==> src/rtl/datapath_pkg.sv <==
// datapath_pkg
//   Shared datapath definitions for the decode and execute/writeback stages.
//   DATA_W   : register/operand width.
//   alu_op_e : 3-bit ALU operation encoding carried in ALUOp2.
package datapath_pkg;

  localparam int DATA_W = 32;

  typedef enum logic [2:0] {
    ALU_MOV  = 3'b000,
    ALU_NOT  = 3'b001,
    ALU_ADD  = 3'b010,
    ALU_SUB  = 3'b011,
    ALU_OR   = 3'b100,
    ALU_AND  = 3'b101,
    ALU_SLT  = 3'b110,
    ALU_SLTU = 3'b111
  } alu_op_e;

endpackage

==> src/rtl/alu32.sv <==
// alu32
//   Purely combinational 32-bit ALU.
//   a, b : operands (DATA_W)
//   op   : operation (alu_op_e)
//   y    : result (DATA_W); ADD/SUB wrap, SLT/SLTU return 0 or 1.
module alu32
  import datapath_pkg::*;
(
  input  logic [DATA_W-1:0] a,
  input  logic [DATA_W-1:0] b,
  input  alu_op_e           op,
  output logic [DATA_W-1:0] y
);

  always_comb begin
    y = '0;
    case (op)
      ALU_MOV:  y = a;
      ALU_NOT:  y = ~a;
      ALU_ADD:  y = a + b;
      ALU_SUB:  y = a - b;
      ALU_OR:   y = a | b;
      ALU_AND:  y = a & b;
      ALU_SLT:  y = {{(DATA_W-1){1'b0}}, ($signed(a) < $signed(b))};
      ALU_SLTU: y = {{(DATA_W-1){1'b0}}, (a < b)};
      default:  y = '0;
    endcase
  end

endmodule

==> src/rtl/exec_writeback_stage.sv <==
// exec_writeback_stage
//   Stage 3 of the pipeline: runs the ALU on the stage-2 operand bundle and
//   registers the result as the register-file write port. Also provides the
//   forwarding path back to decode and a count of retired register writes.
//   Inputs : clk, rst (sync, active-high), s2_valid, stall, flush,
//            S2_RD1/S2_RD2/Imm2, Data_S2 (B = Imm2 when 1), ALUOp2,
//            S2_WriteEnable/S2_WriteSelect, src1_sel/src2_sel (decode sources).
//   Outputs: S3_ALUOut/S3_WriteEnable/S3_WriteSelect/S3_valid (write port),
//            fwd_hit1/fwd_hit2/fwd_data (forwarding), retire_count.
module exec_writeback_stage
  import datapath_pkg::*;
#(
  parameter int CNT_W = 16
) (
  input  logic              clk,
  input  logic              rst,
  input  logic              s2_valid,
  input  logic              stall,
  input  logic              flush,
  input  logic [DATA_W-1:0] S2_RD1,
  input  logic [DATA_W-1:0] S2_RD2,
  input  logic [DATA_W-1:0] Imm2,
  input  logic              Data_S2,
  input  logic [2:0]        ALUOp2,
  input  logic              S2_WriteEnable,
  input  logic [4:0]        S2_WriteSelect,
  input  logic [4:0]        src1_sel,
  input  logic [4:0]        src2_sel,
  output logic [DATA_W-1:0] S3_ALUOut,
  output logic              S3_WriteEnable,
  output logic [4:0]        S3_WriteSelect,
  output logic              S3_valid,
  output logic              fwd_hit1,
  output logic              fwd_hit2,
  output logic [DATA_W-1:0] fwd_data,
  output logic [CNT_W-1:0]  retire_count
);

  logic [DATA_W-1:0] alu_b;
  logic [DATA_W-1:0] alu_y;
  logic              load_we;

  logic [DATA_W-1:0] alu_out_d, alu_out_q;
  logic              we_d, we_q;
  logic [4:0]        ws_d, ws_q;
  logic              valid_d, valid_q;
  logic [CNT_W-1:0]  retire_d, retire_q;

  assign alu_b = Data_S2 ? Imm2 : S2_RD2;

  alu32 u_alu (
    .a  (S2_RD1),
    .b  (alu_b),
    .op (alu_op_e'(ALUOp2)),
    .y  (alu_y)
  );

  // Register 0 is hardwired, so a write to it is never enabled or counted.
  assign load_we = s2_valid & S2_WriteEnable & (S2_WriteSelect != 5'd0);

  // Priority: rst > flush > stall > load.
  always_comb begin
    alu_out_d = alu_out_q;
    we_d      = we_q;
    ws_d      = ws_q;
    valid_d   = valid_q;
    retire_d  = retire_q;
    if (rst) begin
      alu_out_d = '0;
      we_d      = 1'b0;
      ws_d      = '0;
      valid_d   = 1'b0;
      retire_d  = '0;
    end else if (flush) begin
      alu_out_d = '0;
      we_d      = 1'b0;
      ws_d      = '0;
      valid_d   = 1'b0;
    end else if (!stall) begin
      alu_out_d = alu_y;
      we_d      = load_we;
      ws_d      = S2_WriteSelect;
      valid_d   = s2_valid;
      if (load_we) retire_d = retire_q + {{(CNT_W-1){1'b0}}, 1'b1};
    end
  end

  always_ff @(posedge clk) begin
    alu_out_q <= alu_out_d;
    we_q      <= we_d;
    ws_q      <= ws_d;
    valid_q   <= valid_d;
    retire_q  <= retire_d;
  end

  assign S3_ALUOut      = alu_out_q;
  assign S3_WriteEnable = we_q;
  assign S3_WriteSelect = ws_q;
  assign S3_valid       = valid_q;
  assign retire_count   = retire_q;

  // Forwarding compares the registered S3 destination against decode's
  // sources in the same cycle, so a dependent consumer needs no bubble.
  assign fwd_hit1 = valid_q & we_q & (ws_q == src1_sel) & (src1_sel != 5'd0);
  assign fwd_hit2 = valid_q & we_q & (ws_q == src2_sel) & (src2_sel != 5'd0);
  assign fwd_data = alu_out_q;

endmodule

==> config.mk <==
export PLATFORM = asap7
export DESIGN_NAME = exec_writeback_stage
export DESIGN_NICKNAME = d
export VERILOG_FILES = /design/src/rtl/datapath_pkg.sv /design/src/rtl/alu32.sv /design/src/rtl/exec_writeback_stage.sv
export SDC_FILE = /design/constraint.sdc
export NUM_CORES = 1
export LEC_CHECK = 0
export ABC_CLOCK_PERIOD_IN_PS = 820
export BUFFER_PORTS_ARGS = -buffer_cell BUFx2_ASAP7_75t_R
export CORE_UTILIZATION = 50
export CORNER = WC
export DETAILED_ROUTE_END_ITERATION = 10
export MAX_ROUTING_LAYER = M5
export PLACE_DENSITY = 0.76
export SETUP_SLACK_MARGIN = 10.0
export SYNTH_ARGS = -nofsm -noshare
export SYNTH_HDL_FRONTEND = slang
export SYNTH_SLANG_ARGS = --single-unit
==> constraint.sdc <==
# times in ps, capacitances in fF
create_clock -name clk -period 820 [get_ports clk]
set_input_delay 41 -clock clk [delete_from_list [all_inputs] [get_ports clk]]
set_output_delay 41 -clock clk [all_outputs]
set_load 2 [all_outputs]
==> asap7_excerpts/config.mk <==
# Excerpt of asap7/config.mk
# A value set with ?= is a default, which the design's own settings replace.
export DONT_USE_CELLS          = *x1p*_ASAP7* *xp*_ASAP7*
export DONT_USE_CELLS          += SDF* ICG*
export PLACE_DENSITY ?= 0.60
export MIN_ROUTING_LAYER       ?= M2
export MIN_CLK_ROUTING_LAYER   ?= M4
export MAX_ROUTING_LAYER       ?= M7
==> asap7_excerpts/tech.lef <==
# Excerpt of asap7/lef/asap7_tech_1x_201209.lef
LAYER M1
  TYPE ROUTING ;
  DIRECTION VERTICAL ;
  PITCH 0.036 ;
  WIDTH 0.018 ;
END M1
LAYER M2
  TYPE ROUTING ;
  DIRECTION HORIZONTAL ;
  WIDTH 0.018 ;
  PITCH 0.045 0.036 ;
END M2
LAYER M3
  TYPE ROUTING ;
  DIRECTION VERTICAL ;
  PITCH 0.036 ;
  WIDTH 0.018 ;
END M3
LAYER M4
  TYPE ROUTING ;
  DIRECTION HORIZONTAL ;
  PITCH 0.048 ;
  WIDTH 0.024 ;
END M4
LAYER M5
  TYPE ROUTING ;
  DIRECTION VERTICAL ;
  PITCH 0.048 ;
  WIDTH 0.024 ;
END M5
LAYER M6
  TYPE ROUTING ;
  DIRECTION HORIZONTAL ;
  PITCH 0.064 ;
  WIDTH 0.032 ;
END M6
LAYER M7
  TYPE ROUTING ;
  DIRECTION VERTICAL ;
  PITCH 0.064 ;
  WIDTH 0.032 ;
  TYPE ROUTING ;
  DIRECTION VERTICAL ;
END M7
# Excerpt of asap7/lef/asap7sc7p5t_28_R_1x_220121a.lef
SITE asap7sc7p5t
  CLASS CORE ;
  SIZE 0.054 BY 0.270 ;
END asap7sc7p5t
==> asap7_excerpts/setRC.tcl <==
# Excerpt of asap7/setRC.tcl
# kohm/um and fF/um, for estimates until the routed wires are extracted.
set_layer_rc -layer M2 -resistance 4.62311E-02 -capacitance 1.84542E-01
set_layer_rc -layer M3 -resistance 3.63251E-02 -capacitance 1.53955E-01
set_layer_rc -layer M4 -resistance 2.03083E-02 -capacitance 1.89434E-01
set_layer_rc -layer M5 -resistance 1.93005E-02 -capacitance 1.71593E-01
set_layer_rc -layer M6 -resistance 1.18619E-02 -capacitance 1.76146E-01
set_layer_rc -layer M7 -resistance 1.25311E-02 -capacitance 1.47030E-01
set_wire_rc -signal -resistance 3.23151E-02 -capacitance 1.73323E-01
set_wire_rc -clock -resistance 5.13971E-02 -capacitance 1.44549E-01
==> asap7_excerpts/cells.lib <==
/* Excerpt of the cell library that the flow read, with its values unchanged. Cells: for some kinds
   of gate, the type with the most total area after synthesis of the first run. Some cells of the
   worst setup path after synthesis of the first run are included. Some of that path's arcs have
   their delay table, with only the index points near the path's slews and loads. Where several
   tables fit an arc's edges, the slowest sets its delay; tables that set no delay on this path are
   left out. Further tables are examples, with their first few index points only. All files have the
   units and conditions of the first. Other cells, attributes and tables are omitted. */
/* asap7/lib/NLDM/asap7sc7p5t_AO_RVT_SS_nldm_211120.lib.gz */
library (asap7sc7p5t_AO_RVT_SS_nldm_211120) {
  delay_model : table_lookup;
  capacitive_load_unit (1,ff);
  leakage_power_unit : "1pW";
  time_unit : "1ps";
  voltage_unit : "1V";
  nom_temperature : 100;
  nom_voltage : 0.63;
  operating_conditions (PVT_0P63V_100C) {
    process : 1;
    temperature : 100;
    voltage : 0.63;
  }
  lu_table_template (delay_template_7x7_x1) {
    variable_1 : input_net_transition;
    variable_2 : total_output_net_capacitance;
  }
  power_lut_template (power_template_7x7_x1) {
    variable_1 : input_transition_time;
    variable_2 : total_output_net_capacitance;
  }
  cell (AO21x1_ASAP7_75t_R) {
    area : 0.08748;
    leakage_power () {
      value : 1595.57;
    }
    pin (Y) {
      direction : output;
      function : "(A1 * A2) + (B)";
      timing () {
        related_pin : "B";
        timing_sense : positive_unate;
        timing_type : combinational;
        when : "(!A1 * A2)";
        cell_fall (delay_template_7x7_x1) {
          index_1 ("10, 20");
          index_2 ("0.72, 1.44");
          values ( \
            "32.5565, 37.1781", \
            "34.9007, 39.5338" \
          );
        }
      }
      internal_power () {
        related_pin : "B";
        when : "(!A1 * !A2)";
        rise_power (power_template_7x7_x1) {
          index_1 ("5, 10, 20");
          index_2 ("0.72, 1.44");
          values ( \
            "0.0825674, 0.085276", \
            "0.0801757, 0.0829891", \
            "0.0757783, 0.0782676" \
          );
        }
      }
    }
    pin (A1) {
      direction : input;
      capacitance : 0.514506;
    }
    pin (A2) {
      direction : input;
      capacitance : 0.528252;
    }
    pin (B) {
      direction : input;
      capacitance : 0.529141;
    }
  }
}
/* asap7/lib/NLDM/asap7sc7p5t_INVBUF_RVT_SS_nldm_220122.lib.gz */
library (asap7sc7p5t_INVBUF_RVT_SS_nldm_211120) {
  lu_table_template (delay_template_7x7_x1) {
    variable_1 : input_net_transition;
    variable_2 : total_output_net_capacitance;
  }
  cell (BUFx12f_ASAP7_75t_R) {
    area : 0.26244;
    pin (Y) {
      direction : output;
      function : "A";
      timing () {
        related_pin : "A";
        timing_sense : positive_unate;
        timing_type : combinational;
        cell_fall (delay_template_7x7_x1) {
          index_1 ("5, 10, 20");
          index_2 ("5.76, 11.52, 23.04");
          values ( \
            "23.6918, 27.183, 32.9669", \
            "25.4986, 28.969, 34.8363", \
            "29.0593, 32.5401, 38.3437" \
          );
        }
      }
    }
    pin (A) {
      direction : input;
      capacitance : 2.17579;
    }
  }
}
/* asap7/lib/NLDM/asap7sc7p5t_OA_RVT_SS_nldm_211120.lib.gz */
library (asap7sc7p5t_OA_RVT_SS_nldm_211120) {
  lu_table_template (delay_template_7x7_x1) {
    variable_1 : input_net_transition;
    variable_2 : total_output_net_capacitance;
  }
  cell (OA211x2_ASAP7_75t_R) {
    area : 0.11664;
    pin (Y) {
      direction : output;
      function : "(A1 * B * C) + (A2 * B * C)";
      timing () {
        related_pin : "B";
        timing_sense : positive_unate;
        timing_type : combinational;
        when : "(A1 * A2 * C)";
        cell_fall (delay_template_7x7_x1) {
          index_1 ("5, 10, 20");
          index_2 ("1.44, 2.88");
          values ( \
            "52.6754, 58.8834", \
            "54.3689, 60.5942", \
            "57.5715, 63.7942" \
          );
        }
      }
    }
    pin (A1) {
      direction : input;
      capacitance : 0.452518;
    }
    pin (A2) {
      direction : input;
      capacitance : 0.481403;
    }
    pin (B) {
      direction : input;
      capacitance : 0.364942;
    }
    pin (C) {
      direction : input;
      capacitance : 0.375156;
    }
  }
}
/* asap7/lib/NLDM/asap7sc7p5t_SEQ_RVT_SS_nldm_220123.lib */
library (asap7sc7p5t_SEQ_RVT_SS_nldm_220123) {
  power_lut_template (passive_power_template_7x1) {
    variable_1 : input_transition_time;
  }
  cell (DFFHQNx1_ASAP7_75t_R) {
    area : 0.2916;
    leakage_power () {
      value : 3148.24;
    }
    pin (QN) {
      direction : output;
      function : "IQN";
    }
    pin (CLK) {
      direction : input;
      capacitance : 0.446638;
      internal_power () {
        when : "(!D * !QN)";
        fall_power (passive_power_template_7x1) {
          index_1 ("5, 10");
          values ( \
            "0.451302, 0.449199" \
          );
        }
      }
    }
    pin (D) {
      direction : input;
      capacitance : 0.524726;
    }
    ff (IQN,IQNN) {
      clocked_on : "CLK";
      next_state : "!D";
    }
  }
}
/* asap7/lib/NLDM/asap7sc7p5t_SIMPLE_RVT_SS_nldm_211120.lib.gz */
library (asap7sc7p5t_SIMPLE_RVT_SS_nldm_211120) {
  lu_table_template (delay_template_7x7_x1) {
    variable_1 : input_net_transition;
    variable_2 : total_output_net_capacitance;
  }
  cell (AND2x2_ASAP7_75t_R) {
    area : 0.08748;
    leakage_power () {
      value : 2258.46;
    }
    pin (Y) {
      direction : output;
      function : "(A * B)";
    }
    pin (A) {
      direction : input;
      capacitance : 0.447496;
    }
    pin (B) {
      direction : input;
      capacitance : 0.490388;
    }
  }
  cell (AND4x1_ASAP7_75t_R) {
    area : 0.10206;
    pin (Y) {
      direction : output;
      function : "(A * B * C * D)";
      timing () {
        related_pin : "C";
        timing_sense : positive_unate;
        timing_type : combinational;
        cell_rise (delay_template_7x7_x1) {
          index_1 ("40, 80");
          index_2 ("0.72, 1.44, 2.88");
          values ( \
            "49.8562, 56.3401, 67.2773", \
            "56.5809, 63.245, 74.4758" \
          );
        }
      }
    }
    pin (A) {
      direction : input;
      capacitance : 0.553061;
    }
    pin (B) {
      direction : input;
      capacitance : 0.510941;
    }
    pin (C) {
      direction : input;
      capacitance : 0.507309;
    }
    pin (D) {
      direction : input;
      capacitance : 0.526481;
    }
  }
  cell (NOR2x1_ASAP7_75t_R) {
    area : 0.08748;
    pin (Y) {
      direction : output;
      function : "(!A * !B)";
      timing () {
        related_pin : "A";
        timing_sense : negative_unate;
        timing_type : combinational;
        cell_fall (delay_template_7x7_x1) {
          index_1 ("10, 20, 40");
          index_2 ("0.72, 1.44");
          values ( \
            "13.7228, 17.4208", \
            "17.4058, 21.118", \
            "23.6587, 28.3449" \
          );
        }
      }
    }
    pin (A) {
      direction : input;
      capacitance : 0.940205;
    }
    pin (B) {
      direction : input;
      capacitance : 0.955654;
    }
  }
  cell (XNOR2x2_ASAP7_75t_R) {
    area : 0.16038;
    leakage_power () {
      value : 3279.96;
    }
    pin (Y) {
      direction : output;
      function : "(A * B) + (!A * !B)";
    }
    pin (A) {
      direction : input;
      capacitance : 0.902191;
    }
    pin (B) {
      direction : input;
      capacitance : 0.858791;
    }
  }
}
# Word level (Yosys, flattened, before mapping)
# Cells that the tools add are included.
[word_totals] register_bits=55 in_bits=121 output_inout_bits=89 wordCells=39
[classes] add_sub_neg=3 order_cmp=2 n_eq_ne=9 mux=2 bitwise_logic=12 reduce_logical=6
[op_table] cell="$pmux W32 S8" n=1
[op_table] cell="$lt A32 B32 Y1" n=2
[op_table] cell="$add A32 B32 Y32" n=1
[op_table] cell="$and A32 B32 Y32" n=1
[op_table] cell="$mux W32" n=1
[op_table] cell="$not A32 Y32" n=1
[op_table] cell="$or A32 B32 Y32" n=1
[op_table] cell="$sub A32 B32 Y32" n=1
[op_table] cell="$add A16 B1 Y16 const B" n=1
[op_table] cell="$reduce_bool A5 Y1" n=3
[op_table] cell="$eq A3 B3 Y1 const B" n=4
[op_table] cell="$eq A5 B5 Y1" n=2
[op_table] cell="$and A1 B1 Y1" n=7
[op_table] cell="$eq A3 B2 Y1 const B" n=2
[op_table] cell="$eq A3 B1 Y1 const B" n=1
[op_table] cell="$logic_not A3 Y1" n=1
[op_table] cell="$reduce_and A3 Y1" n=1
[op_table] cell="$not A1 Y1" n=2
[op_table] cell="$reduce_or A2 Y1" n=1

# Depth between registers and ports, before layout
# Gate-level depths: netlist of the first run.
[logic_depth] ltp_word=3 mapped_depth=21 depth_no_buf=19

# By module
# Synthesis of the first run repeated with hierarchy kept, for this count alone.
[unflattened] cells_unflattened=1317 area_unflattened_um2=139.808
[modules_own_cells] module="alu32" n_inst=1 cells_per_inst=873 area_per_inst_um2=90.688 seq_area_each_um2=0.000
[modules_own_cells] module="exec_writeback_stage" n_inst=1 cells_per_inst=444 area_per_inst_um2=49.120 seq_area_each_um2=16.038

# Worst setup path after synthesis of the first run
# OpenSTA, ideal clock, no wires.
[synth_path] kind="in2reg" start="input Data_S2" end="register alu_out_q[0], in the netlist S3_ALUOut[0]" setup_time_ps=10.4 t_arrival_ps=781.7 required_ps=809.6 slack_ps=27.9 path_stages=20 n_path_buf=3 cell_sequence="BUFx12f BUFx12f BUFx4f OAI21x1 XNOR2x2 AND4x1 AND4x1 AO21x1 AO21x1 AOI21x1 MAJx2 MAJx2 FAx1 OR3x1 OA211x2 NOR2x1 AO21x1 OA211x2 AOI21x1 AOI21x1"
[synth_via] elab_chain_len=3 word_cells_on_any_way=8 classes_between="add/sub: 2; order compare: 2; mux: 2; bitwise: 2"
[synth_lines] item="start: declaration" line="exec_writeback_stage.sv:23" source="input logic Data_S2,"
[synth_lines] item="$mux W32 *" line="exec_writeback_stage.sv:49" source="assign alu_b = Data_S2 ? Imm2 : S2_RD2;"
[synth_lines] item="$sub A32 B32 Y32, or another cell as far along" line="alu32.sv:21" source="ALU_SUB: y = a - b;"
[synth_lines] item="$pmux W32 S8 *" line="alu32.sv:17" source="case (op)"
[synth_lines] item="end signal: assignment" line="exec_writeback_stage.sv:89" source="alu_out_q <= alu_out_d;"
[synth_lines] item="end: declaration" line="exec_writeback_stage.sv:43" source="logic [DATA_W-1:0] alu_out_d, alu_out_q;"
# Mark *: on every way between the ends. The rest lies on a longest branch, timed or not.
# A chain may end at the register's enable or synchronous reset.

# Worst setup path after layout of the first run
# Same ends and word-level chain as after synthesis.

# Use of the excerpt's cells after synthesis of the first run
[synth_cell_usage] lib_cell="DFFHQNx1" n=55 total_area_um2=16.038
[synth_cell_usage] lib_cell="AO21x1" n=125 total_area_um2=10.935
[synth_cell_usage] lib_cell="AND2x2" n=123 total_area_um2=10.760
[synth_cell_usage] lib_cell="XNOR2x2" n=66 total_area_um2=10.585
[synth_cell_usage] lib_cell="OA211x2" n=65 total_area_um2=7.582
[synth_cell_usage] lib_cell="NOR2x1" n=45 total_area_um2=3.937
[synth_cell_usage] lib_cell="AND4x1" n=37 total_area_um2=3.776
[synth_cell_usage] lib_cell="BUFx12f" n=3 total_area_um2=0.787
[synth_cell_usage] lib_cell="types not in the excerpt (39)" n=752 total_area_um2=75.058
[synth_cell_usage] lib_cell="all cells" n=1271 total_area_um2=139.458

# Cell delays on the worst setup path before layout of the first run
# OpenSTA, ideal clock, no wires.
[synth_launch] kind="in2reg" port_arrival_ps=41.0
[synth_arcs] lib_cell="BUFx12f" pins="A -> Y" edges="fall -> fall" input_transition_ps=0.0 load_cap_fF=11.08 cell_delay_ps=25.1 t_out_ps=66.1
[synth_arcs] lib_cell="BUFx12f" pins="A -> Y" edges="fall -> fall" input_transition_ps=17.5 load_cap_fF=7.65 cell_delay_ps=29.3 t_out_ps=95.5
[synth_arcs] lib_cell="BUFx4f" pins="A -> Y" edges="fall -> fall" input_transition_ps=14.5 load_cap_fF=6.47 cell_delay_ps=35.0 t_out_ps=130.4
[synth_arcs] lib_cell="OAI21x1" pins="A1 -> Y" edges="fall -> rise" input_transition_ps=23.3 load_cap_fF=2.87 cell_delay_ps=34.5 t_out_ps=164.9
[synth_arcs] lib_cell="XNOR2x2" pins="B -> Y" edges="rise -> rise" input_transition_ps=53.0 load_cap_fF=5.06 cell_delay_ps=61.2 t_out_ps=226.0
[synth_arcs] lib_cell="AND4x1" pins="D -> Y" edges="rise -> rise" input_transition_ps=44.6 load_cap_fF=2.07 cell_delay_ps=61.7 t_out_ps=287.8
[synth_arcs] lib_cell="AND4x1" pins="C -> Y" edges="rise -> rise" input_transition_ps=41.7 load_cap_fF=0.53 cell_delay_ps=48.4 t_out_ps=336.2
[synth_arcs] lib_cell="AO21x1" pins="A2 -> Y" edges="rise -> rise" input_transition_ps=20.6 load_cap_fF=2.79 cell_delay_ps=43.6 t_out_ps=379.8
[synth_arcs] lib_cell="AO21x1" pins="A1 -> Y" edges="rise -> rise" input_transition_ps=45.6 load_cap_fF=3.16 cell_delay_ps=50.3 t_out_ps=430.0
[synth_arcs] lib_cell="AOI21x1" pins="A2 -> Y" edges="rise -> fall" input_transition_ps=51.2 load_cap_fF=1.39 cell_delay_ps=24.2 t_out_ps=454.2
[synth_arcs] lib_cell="MAJx2" pins="C -> Y" edges="fall -> fall" input_transition_ps=27.3 load_cap_fF=0.88 cell_delay_ps=45.4 t_out_ps=499.6
[synth_arcs] lib_cell="MAJx2" pins="C -> Y" edges="fall -> fall" input_transition_ps=16.3 load_cap_fF=1.40 cell_delay_ps=44.3 t_out_ps=544.0
[synth_arcs] lib_cell="FAx1" pins="CI -> CON" edges="fall -> rise" input_transition_ps=18.9 load_cap_fF=0.50 cell_delay_ps=28.8 t_out_ps=572.8
[synth_arcs] lib_cell="OR3x1" pins="C -> Y" edges="rise -> rise" input_transition_ps=51.7 load_cap_fF=0.36 cell_delay_ps=32.0 t_out_ps=604.8
[synth_arcs] lib_cell="OA211x2" pins="B -> Y" edges="rise -> rise" input_transition_ps=12.8 load_cap_fF=0.91 cell_delay_ps=38.6 t_out_ps=643.4
[synth_arcs] lib_cell="NOR2x1" pins="A -> Y" edges="rise -> fall" input_transition_ps=19.9 load_cap_fF=0.53 cell_delay_ps=16.4 t_out_ps=659.8
[synth_arcs] lib_cell="AO21x1" pins="B -> Y" edges="fall -> fall" input_transition_ps=17.2 load_cap_fF=0.36 cell_delay_ps=31.9 t_out_ps=691.7
[synth_arcs] lib_cell="OA211x2" pins="B -> Y" edges="fall -> fall" input_transition_ps=12.2 load_cap_fF=1.06 cell_delay_ps=53.5 t_out_ps=745.2
[synth_arcs] lib_cell="AOI21x1" pins="B -> Y" edges="fall -> rise" input_transition_ps=22.6 load_cap_fF=0.89 cell_delay_ps=21.3 t_out_ps=766.5
[synth_arcs] lib_cell="AOI21x1" pins="A2 -> Y" edges="rise -> fall" input_transition_ps=28.3 load_cap_fF=0.52 cell_delay_ps=15.2 t_out_ps=781.7
[synth_path_end] t_arrival_ps=781.7 required_ps=809.6 slack_ps=27.9

==> reports/results.ini, run 1 <==
[run_status]
status = finished clean

[finish]
fin_util_pct = 57.1
drive_gt1_share_pct = 52.0
fin_nets = 1575
n_antenna_cell = 0
layout_common_cells = BUFx2, AO21x1, AND2x2
final_cells = 1574
final_common_cell = BUFx2
synthToLayoutAreaGrowth_pct = 12.1

[hold_path]
hold_class = in2reg
min_path_cells = 3
hold_end = S3_ALUOut[0]$_SDFFE_PP0N_
hold_path.startpoint = rst

[routing]
firstDrtPassIters = 4
dr.first_iter.drc_count = 381
wl_m2_mm = 1.29
highest_layer = M5
wl_mm = 3.76
ant_nets = 0
drc = 0
wl_per_cell_um = 2.39
viasPerCell = 7.98
wl_m3_mm = 1.80
vias = 12555
wl_m4_um = 515

[power_and_ir_drop]
pwr-share-comb_pct = 64.6
swShare_pct = 41.0
power_leakage_nw = 1840
internal-power_mw = 0.167
switchingPower_mw = 0.117
vdd_drop_max_mv = 1.26
p_clk_share_pct = 12.3
p_seq_share_pct = 23.2
finalPower_mw = 0.286
powerDensity_mw_per_mm2 = 1830

[floorplanning]
dieArea_um2 = 350
core-area_um2 = 274
die_x_um = 18.7
start_util_pct = 50.9
row_count = 61
die_y_um = 18.7
io_pins = 210

[worst_setup_path]
start_kind = input pin
worstPathMaxFanout = 15
r2r_slack_ps = 202
criticalPathCategory = in2reg
r2r-start = retire_count[0]$_SDFFE_PP0P_
cp_num_buf_inv = 3
path_cells = BUFx4 > BUFx6f > BUFx3 > NAND2x1 > OA21x2 > MAJx2 > AO31x2 > AO221x1 > AO21x1 > AO21x1 > AOI21x1 > MAJx2 > MAJx2 > FAx1 > OR3x1 > OA211x2 > NOR2x1 > AO21x1 > OA211x2 > AOI21x1 > AOI21x1
crit_path_top_delay_cell = OA211x2
cp_slowest_stage_delay_ps = 55
reg2reg_depth = 10
arrival_ps = 813
cp.required_ps = 894
end_kind = flop
cpLargestDelayFamily = compound AO/OA/AOI/OAI gates
r2r-end = retire_count[15]$_SDFFE_PP0P_

[yosys]
syn_avg_cell_area_um2 = 0.110
synth_area_um2 = 139
synth_nets = 1395
synthCells = 1271
seq_area_frac_synth_pct = 11.5
yosysWarnings = 1
synth_top_area_share_pct = 11.5
yosys-top-cells-area = DFFHQNx1, AO21x1, AND2x2, XNOR2x2, BUFx2
yosysTopAreaCell = DFFHQNx1
ys_ff_latch = 55
netlist-cell-type-count = 47

[clock_tree]
cts.repair.resized = 0
cts_tree = done
cts_hold_buf = 0
path_clk_slew_ps = 57
clock_latency_ps = 95
root_buffer = BUFx4
numCtsBuffers = 5
cts_sinks = 55
clk_path_buf_depth = 2
cts_setup_buffers = 0
htree_levels = 2

[placed_design]
port_buffers = 209
dp.cells = 1566
place_hpwl_mm = 3.08
gp_congestion = 0.747

[global_route]
grt-ovfl-total = 0
grt_pass1_wl_mm = 5.74
grt_max_degree = 64
grt_pass1_vias = 11332
track_usage_pct = 16.6

[timing]
worst_pin_slew_ps = 293
period_needed_ps = 739
fin_crit_sh_pct = 90.1
slew_violations = 0
setup_violations = 0
rsz0062_at_grt = no
clock.fmax_ghz = 1.35
fin_skew_ps = 9.81
finalHoldViolCount = 0
relSlewSlack_pct = 8.28

[run]
cap_violations = 0

## final cells by class
| type | count | area (um^2) |
|---|---|---|
| repair buffers | 311 | 23.2 |
| fillers | 1557 | 118 |
| flip-flops and latches | 55 | 16.0 |
| multi-input cells | 959 | 107 |
| inverters | 119 | 5.28 |
| clock inverters | 3 | 0.554 |
| well taps | 122 | 3.56 |
| clock buffers | 5 | 0.510 |
## logic make-up after synthesis
group / share of synthesized area, %
AND/OR/NAND/NOR: 26.5
adder cells (fa/ha/maj): 6.18
flip-flops: 11.5
buffers and inverters: 11.6
XOR/XNOR: 9.34
AO/OA/AOI/OAI: 34.8
## flip-flops by register name, indices dropped and copies added, names as in the netlist
register,cells
S3_ALUOut,32
retire_count,16
S3_WriteSelect,5
S3_WriteEnable,1
S3_valid,1
## synth_stat cells (all sizes together)
cell type	count
NAND2	58
AND3	55
OA31	4
OA21	57
AOI211	10
AO221	57
AO33	1
BUF	138
DFFHQN	55
OAI22	5
AO22	4
AOI221	3
OR5	5
NAND3	9
OAI21	36
NOR2	45
OR2	21
AOI21	28
NOR3	4
AND5	3
OA211	65
OA22	1
XNOR2	68
AO32	5
AND4	37
AO211	2
AOI22	3
OR3	27
INV	119
OR4	5
FA	3
XOR2	13
AO31	8
AO21	128
AND2	128
MAJ	61
## worst register-to-register path, stage by stage (launching register included)
cell and delay, ps:
DFFHQNx1 102, OR3x1 51, INVx1 29, NAND3x1 34
OR5x1 98, OR3x1 62, OR2x2 49, OR3x1 58
OR2x2 51, OAI21x1 21, AND3x1 38
## routing by layer
layer,global-route usage [%],vias up
M3,26.2,997
M6,-,0
M1,-,4822
M4,3.39,135
M7,-,-
M2,29.1,6601
M5,3.09,0
## worst max-delay path by stage
stage,start,endpoint,depth (start not counted)
global placement,Data_S2,S3_ALUOut[0]$_SDFFE_PP0N_,21
CTS,Data_S2,S3_ALUOut[0]$_SDFFE_PP0N_,21
detailed placement,Data_S2,S3_ALUOut[0]$_SDFFE_PP0N_,21
global route,Data_S2,S3_ALUOut[0]$_SDFFE_PP0N_,21
finish,Data_S2,S3_ALUOut[0]$_SDFFE_PP0N_,21
floorplan,Data_S2,S3_ALUOut[0]$_SDFFE_PP0N_,20
## power groups by stage
stage	registers [mW]	clock network, mW	logic, mW
finish	0.0662	0.0351	0.185
CTS	0.0662	0.0354	0.183
global placement	0.0689	0	0.181
global route	0.0664	0.0372	0.191
detailed placement	0.0689	0	0.182
floorplan	0.0687	0	0.148
## per-stage QoR
step / hold WS, ps / setup TNS, ps / worst slack (ps) / area [um^2]
after global placement: 92.8 / -11.3 / -11.3 / 155
after detailed placement: 91.5 / -17.9 / -17.9 / 155
final: 1.40 / 0 / 81.0 / 156
after CTS: 2.12 / 0 / 87.0 / 156
after floorplan: 66.6 / 0 / 27.9 / 139
after global routing: 3.23 / 0 / 63.1 / 156
Power figures use the tool's default switching activity.
==> run 2: changes to the inputs <==
BUFFER_PORTS_ARGS = default   (was -buffer_cell BUFx2_ASAP7_75t_R)
DONT_BUFFER_PORTS = 1   (was default)
PLACE_DENSITY = 0.69   (was 0.76)
==> reports/results.ini, run 2 (synthesis results as in run 1) <==
[run_status]
status = finished clean  ; unchanged

[finish]
final_common_cell = AO21x1  ; was BUFx2
n_antenna_cell = 0  ; unchanged
final_cells = 1298  ; was 1574
synthToLayoutAreaGrowth_pct = -2.55  ; was 12.1%
drive_gt1_share_pct = 40.6  ; was 52.0%
fill_cells = 1527  ; was 1557
largest_register_ffs = 32  ; unchanged
fin_nets = 1299  ; was 1575
layout_common_cells = AO21x1, AND2x2, INVx1  ; was BUFx2, AO21x1, AND2x2

[power_and_ir_drop]
internal-power_mw = 0.151  ; was 0.167 mW
vdd_drop_max_mv = 1.47  ; was 1.26 mV
swShare_pct = 40.6  ; was 41.0%
p_clk_share_pct = 13.5  ; was 12.3%
p_seq_share_pct = 25.7  ; was 23.2%
switchingPower_mw = 0.104  ; was 0.117 mW
power_leakage_nw = 1480  ; was 1840 nW
powerDensity_mw_per_mm2 = 1890  ; was 1830 mW/mm^2
pwr-share-comb_pct = 60.8  ; was 64.6%

[placed_design]
port_buffers = 0  ; was 209
place_hpwl_mm = 3.02  ; was 3.08 mm
gp_congestion = 0.736  ; was 0.747
dp.cells = 1271  ; was 1566

[global_route]
track_usage_pct = 16.4  ; was 16.6%
grt_pass1_vias = 9811  ; was 11332
grt-ovfl-total = 0  ; unchanged
grt_pass1_wl_mm = 5.51  ; was 5.74 mm
grt_max_degree = 84  ; was 64

[floorplanning]
core-area_um2 = 274  ; unchanged
die_x_um = 18.7  ; unchanged
die_y_um = 18.7  ; unchanged
start_util_pct = 50.9  ; unchanged
dieArea_um2 = 350  ; unchanged
io_pins = 210  ; unchanged
row_count = 61  ; unchanged

[worst_setup_path]
crit_path_top_delay_cell = XNOR2x2  ; was OA211x2
worstPathMaxFanout = 83  ; was 15
r2r-start = retire_count[0]$_SDFFE_PP0P_  ; unchanged
r2r-end = retire_count[15]$_SDFFE_PP0P_  ; unchanged
r2r_slack_ps = 213  ; was 202 ps
criticalPathCategory = in2reg  ; unchanged
arrival_ps = 822  ; was 813 ps
crit_start = Data_S2  ; unchanged
end_kind = flop  ; unchanged
reg2reg_depth = 10  ; unchanged
path_cells = NAND2x1 > OAI21x1 > XNOR2x2 > AND4x1 > AND4x1 > AO21x1 > AO21x1 > AOI21x1 > MAJx2 > MAJx2 > FAx1 > OR3x1 > OA211x2 > NOR2x1 > AO21x1 > OA211x2 > AOI21x1 > AOI21x1 > BUFx2  ; was BUFx4 > BUFx6f > BUFx3 > NAND2x1 > OA21x2 > MAJx2 > AO31x2 > AO221x1 > AO21x1 > AO21x1 > AOI21x1 > MAJx2 > MAJx2 > FAx1 > OR3x1 > OA211x2 > NOR2x1 > AO21x1 > OA211x2 > AOI21x1 > AOI21x1
cp_slowest_stage_delay_ps = 69  ; was 55 ps
cp.required_ps = 910  ; was 894 ps
start_kind = input pin  ; unchanged

[timing]
finalHoldViolCount = 0  ; unchanged
slew_violations = 0  ; unchanged
fin_skew_ps = 1.57  ; was 9.81 ps
rsz0062_at_grt = no  ; unchanged
clock.fmax_ghz = 1.37  ; was 1.35 GHz
fin_crit_sh_pct = 89.3  ; was 90.1%
period_needed_ps = 732  ; was 739 ps
setup_violations = 0  ; unchanged
tns_ps = 0  ; unchanged
relSlewSlack_pct = 24.2  ; was 8.28%
worst_pin_slew_ps = 242  ; was 293 ps

[routing]
drc = 0  ; unchanged
ant_nets = 0  ; unchanged
wl_mm = 3.80  ; was 3.76 mm
firstDrtPassIters = 5  ; was 4
wl_per_cell_um = 2.93  ; was 2.39 um
vias = 11744  ; was 12555
dr.first_iter.drc_count = 324  ; was 381
viasPerCell = 9.05  ; was 7.98

[hold_path]
hold_class = in2reg  ; unchanged
hold_end = S3_WriteSelect[4]$_SDFFE_PP0N_  ; was S3_ALUOut[0]$_SDFFE_PP0N_
hold_path.startpoint = S2_WriteSelect[4]  ; was rst
min_path_cells = 2  ; was 3

[clock_tree]
cts.repair.resized = 0  ; unchanged
clock_latency_ps = 89  ; was 95 ps
path_clk_slew_ps = 50  ; was 57 ps
root_buffer = BUFx4  ; unchanged
cts_tree = done  ; unchanged
htree_levels = 2  ; unchanged
clk_path_buf_depth = 2  ; unchanged
numCtsBuffers = 5  ; unchanged
cts_sinks = 55  ; unchanged

[run]
cap_violations = 0  ; unchanged

-- run 2: cell count changes in the layout (fill, tap and decap cells not counted), sizes merged --
cell | before | now
BUF | 316 | 40
CKINVDC | 1 | 2
INV | 121 | 120
-- run 2: power by group through the flow --
| stage | sequential (mW) | combinational (mW) | clock (mW) |
|---|---|---|---|
| floorplan | 0.0687 | 0.148 | 0 |
| global placement | 0.0688 | 0.152 | 0 |
| detailed placement | 0.0689 | 0.152 | 0 |
| CTS | 0.0662 | 0.154 | 0.0360 |
| global route | 0.0663 | 0.162 | 0.0376 |
| finish | 0.0661 | 0.156 | 0.0346 |
-- run 2: routing by layer --
| layer | track usage, % | wire [um] |
|---|---|---|
| M2 | 31.7 | 1430 |
| M3 | 22.2 | 1580 |
| M4 | 5.06 | 647 |
| M5 | 3.05 | 148 |
| M6 | - | 0 |
| M7 | - | 0 |
-- run 2: critical path, delay by kind of cell --
family / cells / cell delay, ps
xor gates and xnor gates: 1 / 69
buffers and inverters: 1 / 30
and+or+nand+nor: 5 / 211
AOI/OAI and AO/OA: 9 / 328
adders and majority gates: 3 / 123
-- run 2: worst max path at each step --
stage,endpoint,slack (ps),depth (start not counted)
floorplan,S3_ALUOut[0]$_SDFFE_PP0N_,28,20
global placement,S3_ALUOut[0]$_SDFFE_PP0N_,49,19
detailed placement,S3_ALUOut[0]$_SDFFE_PP0N_,38,19
CTS,S3_ALUOut[0]$_SDFFE_PP0N_,111,20
global route,S3_ALUOut[0]$_SDFFE_PP0N_,88,19
finish,S3_ALUOut[0]$_SDFFE_PP0N_,88,19
-- run 2: area by class of cell --
type | count | area, um^2 | area share (%)
clock inverters | 3 | 0.773 | 0.569
multi-input cells | 959 | 107 | 78.9
repair buffers | 35 | 2.57 | 1.89
inverters | 119 | 5.26 | 3.87
well taps | 122 | 3.56 | 2.62
flip-flops and latches | 55 | 16.0 | 11.8
clock buffers | 5 | 0.510 | 0.375
-- run 2: through the flow --
| step | worst slack, ps | cell area, um^2 | hold WS (ps) | util [%] | power [mW] |
|---|---|---|---|---|---|
| detailed placement | 38.4 | 133 | 52.2 | 48.6 | 0.221 |
| global placement | 48.9 | 133 | 52.0 | 48.6 | 0.221 |
| CTS | 111 | 136 | 0.424 | 49.6 | 0.256 |
| finish | 88.1 | 136 | 4.48 | 49.6 | 0.257 |
| global route | 88.4 | 136 | 0.328 | 49.6 | 0.265 |
| floorplan | 27.9 | 139 | 66.6 | - | 0.216 |
-- run 2: what timing repair did --
item                      in CTS  in global routing
hold buffers                  18                  1
hold endpoints to repair      29                  1
setup buffers                  0                  0
